--- config.mk ---
export PLATFORM = asap7
export DESIGN_NAME = serial_subtractor
export DESIGN_NICKNAME = d
export VERILOG_FILES = /design/src/rtl/serial_subtractor.sv
export SDC_FILE = /design/constraint.sdc
export NUM_CORES = 1
export LEC_CHECK = 0
export BUFFER_PORTS_ARGS = -buffer_cell BUFx4_ASAP7_75t_R
export CAP_MARGIN = 20
export CORE_UTILIZATION = 60
export CORNER = TC
export CTS_BUF_LIST = BUFx8_ASAP7_75t_R
export CTS_CLUSTER_SIZE = 20
export DETAILED_ROUTE_END_ITERATION = 10
export PLACE_DENSITY_LB_ADDON = 0.25
export SYNTH_ARGS = -nofsm -noshare
export SYNTH_HDL_FRONTEND = slang
export SYNTH_SLANG_ARGS = --single-unit
export TNS_END_PERCENT = 50
--- constraint.sdc ---
# times in ps, capacitances in fF
create_clock -name clk -period 300 [get_ports clk]
set_clock_uncertainty 5 [all_clocks]
set_input_delay 45 -clock clk [delete_from_list [all_inputs] [get_ports clk]]
set_output_delay 45 -clock clk [all_outputs]
set_load 2 [all_outputs]
--- src/rtl/serial_subtractor.sv ---
// Multi-cycle two's-complement subtractor: Out = In1 - In2, computed DIGIT bits per
// clock LSB-first as In1 + ~In2 + 1, with start/busy/done handshake and borrow/overflow flags.
module serial_subtractor #(
  parameter int WIDTH = 32,
  parameter int DIGIT = 1
) (
  input  logic             clk,
  input  logic             rst_n,
  input  logic             Start,
  input  logic [WIDTH-1:0] In1,
  input  logic [WIDTH-1:0] In2,
  output logic             Busy,
  output logic             Done,
  output logic [WIDTH-1:0] Out,
  output logic             Borrow,
  output logic             Overflow
);

  localparam int N  = WIDTH / DIGIT;
  localparam int CW = (N > 1) ? $clog2(N) : 1;

  generate
    if (DIGIT < 1 || (WIDTH % DIGIT) != 0) begin : g_bad_digit
      $error("serial_subtractor: DIGIT must divide WIDTH");
    end
  endgenerate

  typedef enum logic [1:0] {
    S_IDLE,
    S_RUN,
    S_DONE
  } state_t;

  state_t           state_q, state_d;
  logic [WIDTH-1:0] a_q, b_q, res_q, res_next;
  logic             cy_q;
  logic [CW-1:0]    cnt_q;
  logic             sign_a_q, sign_b_q;
  logic [DIGIT-1:0] dsum;
  logic             dcout;
  logic             accept, last;

  // One digit of In1 + ~In2 + carry; the finished digit enters the result from the top.
  always_comb begin
    // NOTE: every combinational output gets a default first so no path can infer a latch.
    {dcout, dsum} = {1'b0, a_q[DIGIT-1:0]} + {1'b0, ~b_q[DIGIT-1:0]} + (DIGIT + 1)'(cy_q);
    res_next      = WIDTH'({dsum, res_q} >> DIGIT);
    accept        = Start && (state_q != S_RUN);
    last          = (state_q == S_RUN) && (cnt_q == CW'(N - 1));
    state_d       = state_q;
    case (state_q)
      S_IDLE:  if (accept) state_d = S_RUN;
      S_RUN:   if (last) state_d = S_DONE;
      S_DONE:  state_d = Start ? S_RUN : S_IDLE;
      default: state_d = S_IDLE;
    endcase
  end

  // NOTE: the reset branch clears every register, including the operand and result
  // shift registers, so an abandoned op leaves no residue visible on the outputs.
  always_ff @(posedge clk or negedge rst_n) begin
    if (!rst_n) begin
      state_q  <= S_IDLE;
      a_q      <= '0;
      b_q      <= '0;
      res_q    <= '0;
      cy_q     <= 1'b0;
      cnt_q    <= '0;
      sign_a_q <= 1'b0;
      sign_b_q <= 1'b0;
      Out      <= '0;
      Borrow   <= 1'b0;
      Overflow <= 1'b0;
    end else begin
      // NOTE: non-blocking assignments so every register samples pre-edge values.
      state_q <= state_d;
      if (accept) begin
        a_q      <= In1;
        b_q      <= In2;
        res_q    <= '0;
        cy_q     <= 1'b1;
        cnt_q    <= '0;
        sign_a_q <= In1[WIDTH-1];
        sign_b_q <= In2[WIDTH-1];
      end else if (state_q == S_RUN) begin
        a_q   <= a_q >> DIGIT;
        b_q   <= b_q >> DIGIT;
        res_q <= res_next;
        cy_q  <= dcout;
        cnt_q <= cnt_q + CW'(1);
        if (last) begin
          Out      <= res_next;
          Borrow   <= ~dcout;
          Overflow <= (sign_a_q != sign_b_q) && (res_next[WIDTH-1] != sign_a_q);
        end
      end
    end
  end

  assign Busy = (state_q == S_RUN);
  assign Done = (state_q == S_DONE);

endmodule

# Word level (Yosys, flattened, before mapping)
# Index checks and enable logic that the tools add are counted.
dict set report totals {
  ramBits 0
  mem_count 0
  latchBits 0
  regBits 140
  romBits 0
  output_inout_bits 36
}
dict set report classes {
  shifts 0
  div 0
  reduce_logical 7
  n_mux 14
  eq_ne 8
  n_bitwise 3
  order_cmp 0
  multipliers 0
  add_sub_neg 3
}
# op n
set ops {}
lappend ops {{$mux W32} 6}
lappend ops {{$mux W5} 2}
lappend ops {{$pmux W2 S3} 1}
lappend ops {{$add A5 B1 Y5 const B} 1}
lappend ops {{$eq A5 B5 Y1 const B} 1}
lappend ops {{$mux W2} 2}
lappend ops {{$ne A2 B1 Y1 const B} 2}
lappend ops {{$logic_and A1 B1 Y1} 3}
lappend ops {{$mux W1} 3}
lappend ops {{$not A1 Y1} 3}
lappend ops {{$reduce_and A3 Y1} 1}
lappend ops {{$add A1 B1 Y2} 1}
lappend ops {{$add A2 B1 Y2} 1}
lappend ops {{$eq A2 B1 Y1 const B} 1}
lappend ops {{$eq A2 B2 Y1 const B} 1}
lappend ops {{$logic_not A2 Y1} 1}
lappend ops {{$ne A1 B1 Y1} 2}
lappend ops {{$ne A2 B2 Y1 const B} 1}
lappend ops {{$reduce_and A2 Y1} 1}
lappend ops {{$reduce_bool A2 Y1} 1}

# Longest topological paths before layout
dict set report depth {
  ltp_word 5
  depth_mapped 7
}

# Worst setup path after synthesis
# Ideal clock, no wire load.
dict set report synth_path {
  path_type {register to register}
  from {register cnt_q[3]}
  to {register Out[0]}
  slack_ps 30.0
  arrival_ps 246.2
  setup_time_ps 18.8
  path_stages_with_launch 7
  required_ps 276.2
  cell_sequence {DFFASRHQNx1 OR5x1 OR3x1 INVx2 BUFx12f BUFx6f OA21x2}
}
dict set report synth_via {
  elab_chain_cells 3
}
# item line
set synth_lines {}
lappend synth_lines {{start: declaration} 37} ;# logic [CW-1:0] cnt_q;
lappend synth_lines {{start signal: assignment} 90} ;# cnt_q <= cnt_q + CW'(1);
lappend synth_lines {{$eq A5 B5 Y1} 49} ;# last = (state_q == S_RUN) && (cnt_q == CW'(N - 1));
lappend synth_lines {{$logic_and A1 B1 Y1} 49}
lappend synth_lines {{$reduce_and A3 Y1 (no line)} n/a}
lappend synth_lines {{end signal: assignment} 92} ;# Out <= res_next;
lappend synth_lines {{end: declaration} 14} ;# output logic [WIDTH-1:0] Out,
# No other way between the ends.
# A chain may end at the register's enable or synchronous reset.

# Worst setup path in the final report
dict set report layout_path {
  from {register state_q[0]}
  to {register a_q[30]}
}
dict set report layout_via {
  elab_chain_cells 3
  elab_cells_between_ends 5
}
# item line
set layout_lines {}
lappend layout_lines {{start: declaration} 34} ;# state_t state_q, state_d;
lappend layout_lines {{start signal: assignment} 76} ;# state_q <= state_d;
lappend layout_lines {{$ne A2 B1 Y1} 48} ;# accept = Start && (state_q != S_RUN);
lappend layout_lines {{$logic_and A1 B1 Y1} 48}
lappend layout_lines {{$mux W32 / $reduce_bool A2 Y1 (equally long branches)} n/a}
lappend layout_lines {{end signal: assignment} 78} ;# a_q <= In1;
lappend layout_lines {{end signal: assignment} 86} ;# a_q <= a_q >> DIGIT;
lappend layout_lines {{end: declaration} 35} ;# logic [WIDTH-1:0] a_q, b_q, res_q, res_next;
# Several ways; a longest one is shown, not always the timed one.

==> results.md <==
* Critical path endpoint category: flip-flop
* Maxcap violations at 0
* Unique cell type count in the Yosys netlist at 24
* Reg-to-reg slack, setup at roughly 4.9 ps
* Row count at between 40 and 50
* Leakage at 85.6 nW
* VDD IR-drop max at approximately 0.006 V
* Via/cell ratio at ~7
* Total power divided by cell area at between 15,000 and 20,000 mW/mm^2
* Crit path DAT at between 300 and 400 ps
* Final hold viol count at 0
* Iteration-0 DRC Markers at approximately 270
* Worst setup path endpoint: a_q[30]
* Cts bufs inserted at 17
* Fill cells at between 700 and 800
* Root buffer cell: BUFx8
* Final net count at just under 900
* Slew Limit Headroom at 52.0%
* Post-DP HPWL at approximately 1.1 mm
* Core Region at 156 sq um
* Slew @ Worst Pin at 154 ps
* Die span in y at 14.6 um
* Number of diodes at 0
* Critical Path Source: state_q[0]
* Initial Util at between 60% and 70%
* Final Cell Area at roughly 120 sq um
* #FFs+latches synth at about 140
* Most frequent cells in the layout: DFFASRHQNx1 (139), TIEHIx1 (139), BUFx4 (102), NAND2x1 (97), OA211x2 (64)
* Placed insts at 891
* Min-delay worst type: input port to asynchronous set/reset pin
* R2R cell count at 5
* Seq/Total Area, Yosys at a little under three fifths
* DR WL M3 at ~860 um
* Top cell type's share of synthesized area at 55.2%
* Detailed Route WL at between 1.5 and 2 mm
* TritonCTS clock tree: done
* Drt pass-1 iters at 4
* Remaining DRCs at 0
* Final setup violating endpoints at 0
* Maximum number of pins on one net before global-route repair at approximately 100
* CTS clk-pin slew, worst paths at 16 ps
* Worst endpoint required time at roughly 340 ps
* Setup TNS at 0 ps
* Post-DP Area at between 100 and 150 sq um
* Area of the multi-input gates at around 36 sq um
* Clock sinks at 139
* Postcts setup bufs at 0
* Crit path max fanout at 103
* Share of cells above drive strength 1 at a little under a third
* Total grt overflow at 0
* Synthesized area at about 95 sq um
* Outcome: finished, final reports clean
* Antenna Nets Post-Route at 0
* Reg-to-Reg Start: state_q[0]
* IO Count at just over 100
* Critical Path Source Type: flip-flop
* Vias in the first global route at 6,123
* Tot Pwr at between 0.002 and 0.0025 W
* DR vias at between 6,000 and 7,000
* Die Footprint at 213 sq um
* Avg WL per Cell at between 1.5 and 2 um
* H-tree Lvls at 4
* M4 wire length at approximately 180 um
* Chip width at 14.6 um
* GPL Wtd Cong at 0.573
* Crit Path Class: flip-flop to flip-flop
* Tcrit/Tclk final at just under 100%
* RSZ-0062 raised after global routing: false
* Yosys top cell by area: DFFASRHQNx1
* Fin. max-slew vios at 0
* Non-filler cells, final at a little over 900
* YS warnings at 1
* Reg area at ~53 sq um
* Port Buffers at 102
* Global-route wire length before repair at ~2.8 mm
* Tmin final at 295 ps
* Syn avg cell area at 0.162 sq um
* Cells after Synth at between 500 and 600
* GRT Total Usage at under 10%
* WL M2 at 552 um
* Ranking of synthesized cells by area: DFFASRHQNx1 (55%), NAND2x1 (9.0%), OA211x2 (7.8%)
* FMAX at between 3000 and 4000 MHz
* Layout area overhead at 22.7%
* Clock Latency Late Sink at approximately 62 ps
* Reg2Reg Capture Point: a_q[30]
* Longest Clk Path Bufs at 2
-- worst max-delay path, stage by stage, from the launching register on --
cell and delay [ps]:
DFFASRHQNx1 68, INVx1 26, NAND2x2 22, BUFx10 52, OA211x2 66, AOI21x1 14
-- stage by stage --
| stage | hold slack, ps | utilization (%) | setup WS (ps) |
|---|---|---|---|
| floorplan | 18.8 | - | 30.0 |
| global placement | 51.1 | 72.0 | 21.2 |
| detailed placement | 51.7 | 72.0 | 16.2 |
| CTS | 15.9 | 74.9 | 10.3 |
| global route | 15.1 | 74.9 | 2.55 |
| finish | 10.3 | 74.9 | 4.92 |
-- what timing repair did --
| item | CTS | global route |
|---|---|---|
| hold buffers | 1 | 0 |
| hold endpoints to repair | 1 | 0 |
| cloned | 1 | 1 |
| resized for setup | 2 | 0 |
| endpoints found under the setup margin | 1 | 1 |
-- Yosys cell counts --
cell,number
DFFASRHQNx1,139
NAND2x1,98
OA211x2,64
AOI21x1,62
INVx1,47
BUFx2,40
OA21x2,38
OR3x1,36
OAI21x1,35
AND3x1,4
AO21x1,4
AND2x2,3
BUFx3,3
BUFx6f,3
NOR2x1,3
BUFx12f,2
AO21x2,1
AO22x1,1
FAx1,1
INVx2,1
OAI22x1,1
OR4x1,1
OR5x1,1
TIEHIx1,1
-- per-layer routing --
| layer | vias to the layer above | part of all wire [%] | global-route usage [%] |
|---|---|---|---|
| M7 | - | 0 | 0 |
| M6 | 0 | 0 | 0 |
| M5 | 0 | 3.7 | 3.33 |
| M4 | 71 | 11 | 3.66 |
| M3 | 401 | 52 | 20.4 |
| M2 | 3512 | 33 | 21.2 |
| M1 | 2320 | - | - |
-- report_power, final --
group	internal, W	switching, W
logic	0.000403	0.000427
clock network	0.000229	0.000208
registers	0.000861	0.000179
total	0.00149	0.000814
-- layout make-up --
class	count	area share, %
flip-flops and latches	139	45.0
repair buffers	121	10.8
repair inverters	2	0.0996
clock inverters	12	0.784
inverters	48	1.86
tie cells	139	5.19
clock buffers	19	2.84
well taps	92	2.29
multi-input cells	353	31.1
-- sequential cells by signal (all words and copies together) (netlist names) --
| register | cells |
|---|---|
| sign_b_q | 1 |
| sign_a_q | 1 |
| Out | 32 |
| b_q | 32 |
| Borrow | 1 |
| cy_q | 1 |
| cnt_q | 5 |
| Overflow | 1 |
| state_q | 2 |
| res_q | 31 |
| a_q | 32 |
-- cell families (layout without fill, tap and decap cells) --
kind of cell               Yosys count  after routing  share of synthesized area (%)
other                                1            139                         0.0459
and+or+nand+nor                    146            146                           13.4
adders and majority gates            1              1                          0.214
DFF                                139            139                           55.2
buffers and inverters               96            202                           6.56
AOI/OAI and AO/OA                  206            206                           24.5
-- worst min path at each step --
stage / from / endpoint / slack, ps
final: rst_n / res_q[11] / 10
after detailed placement: b_q[23] / b_q[22] / 52
after floorplan: rst_n / Borrow / 19
after global routing: In2[31] / b_q[31] / 15
after global placement: b_q[15] / b_q[14] / 51
after CTS: In2[31] / b_q[31] / 16
(Power assumes the default switching activity.)
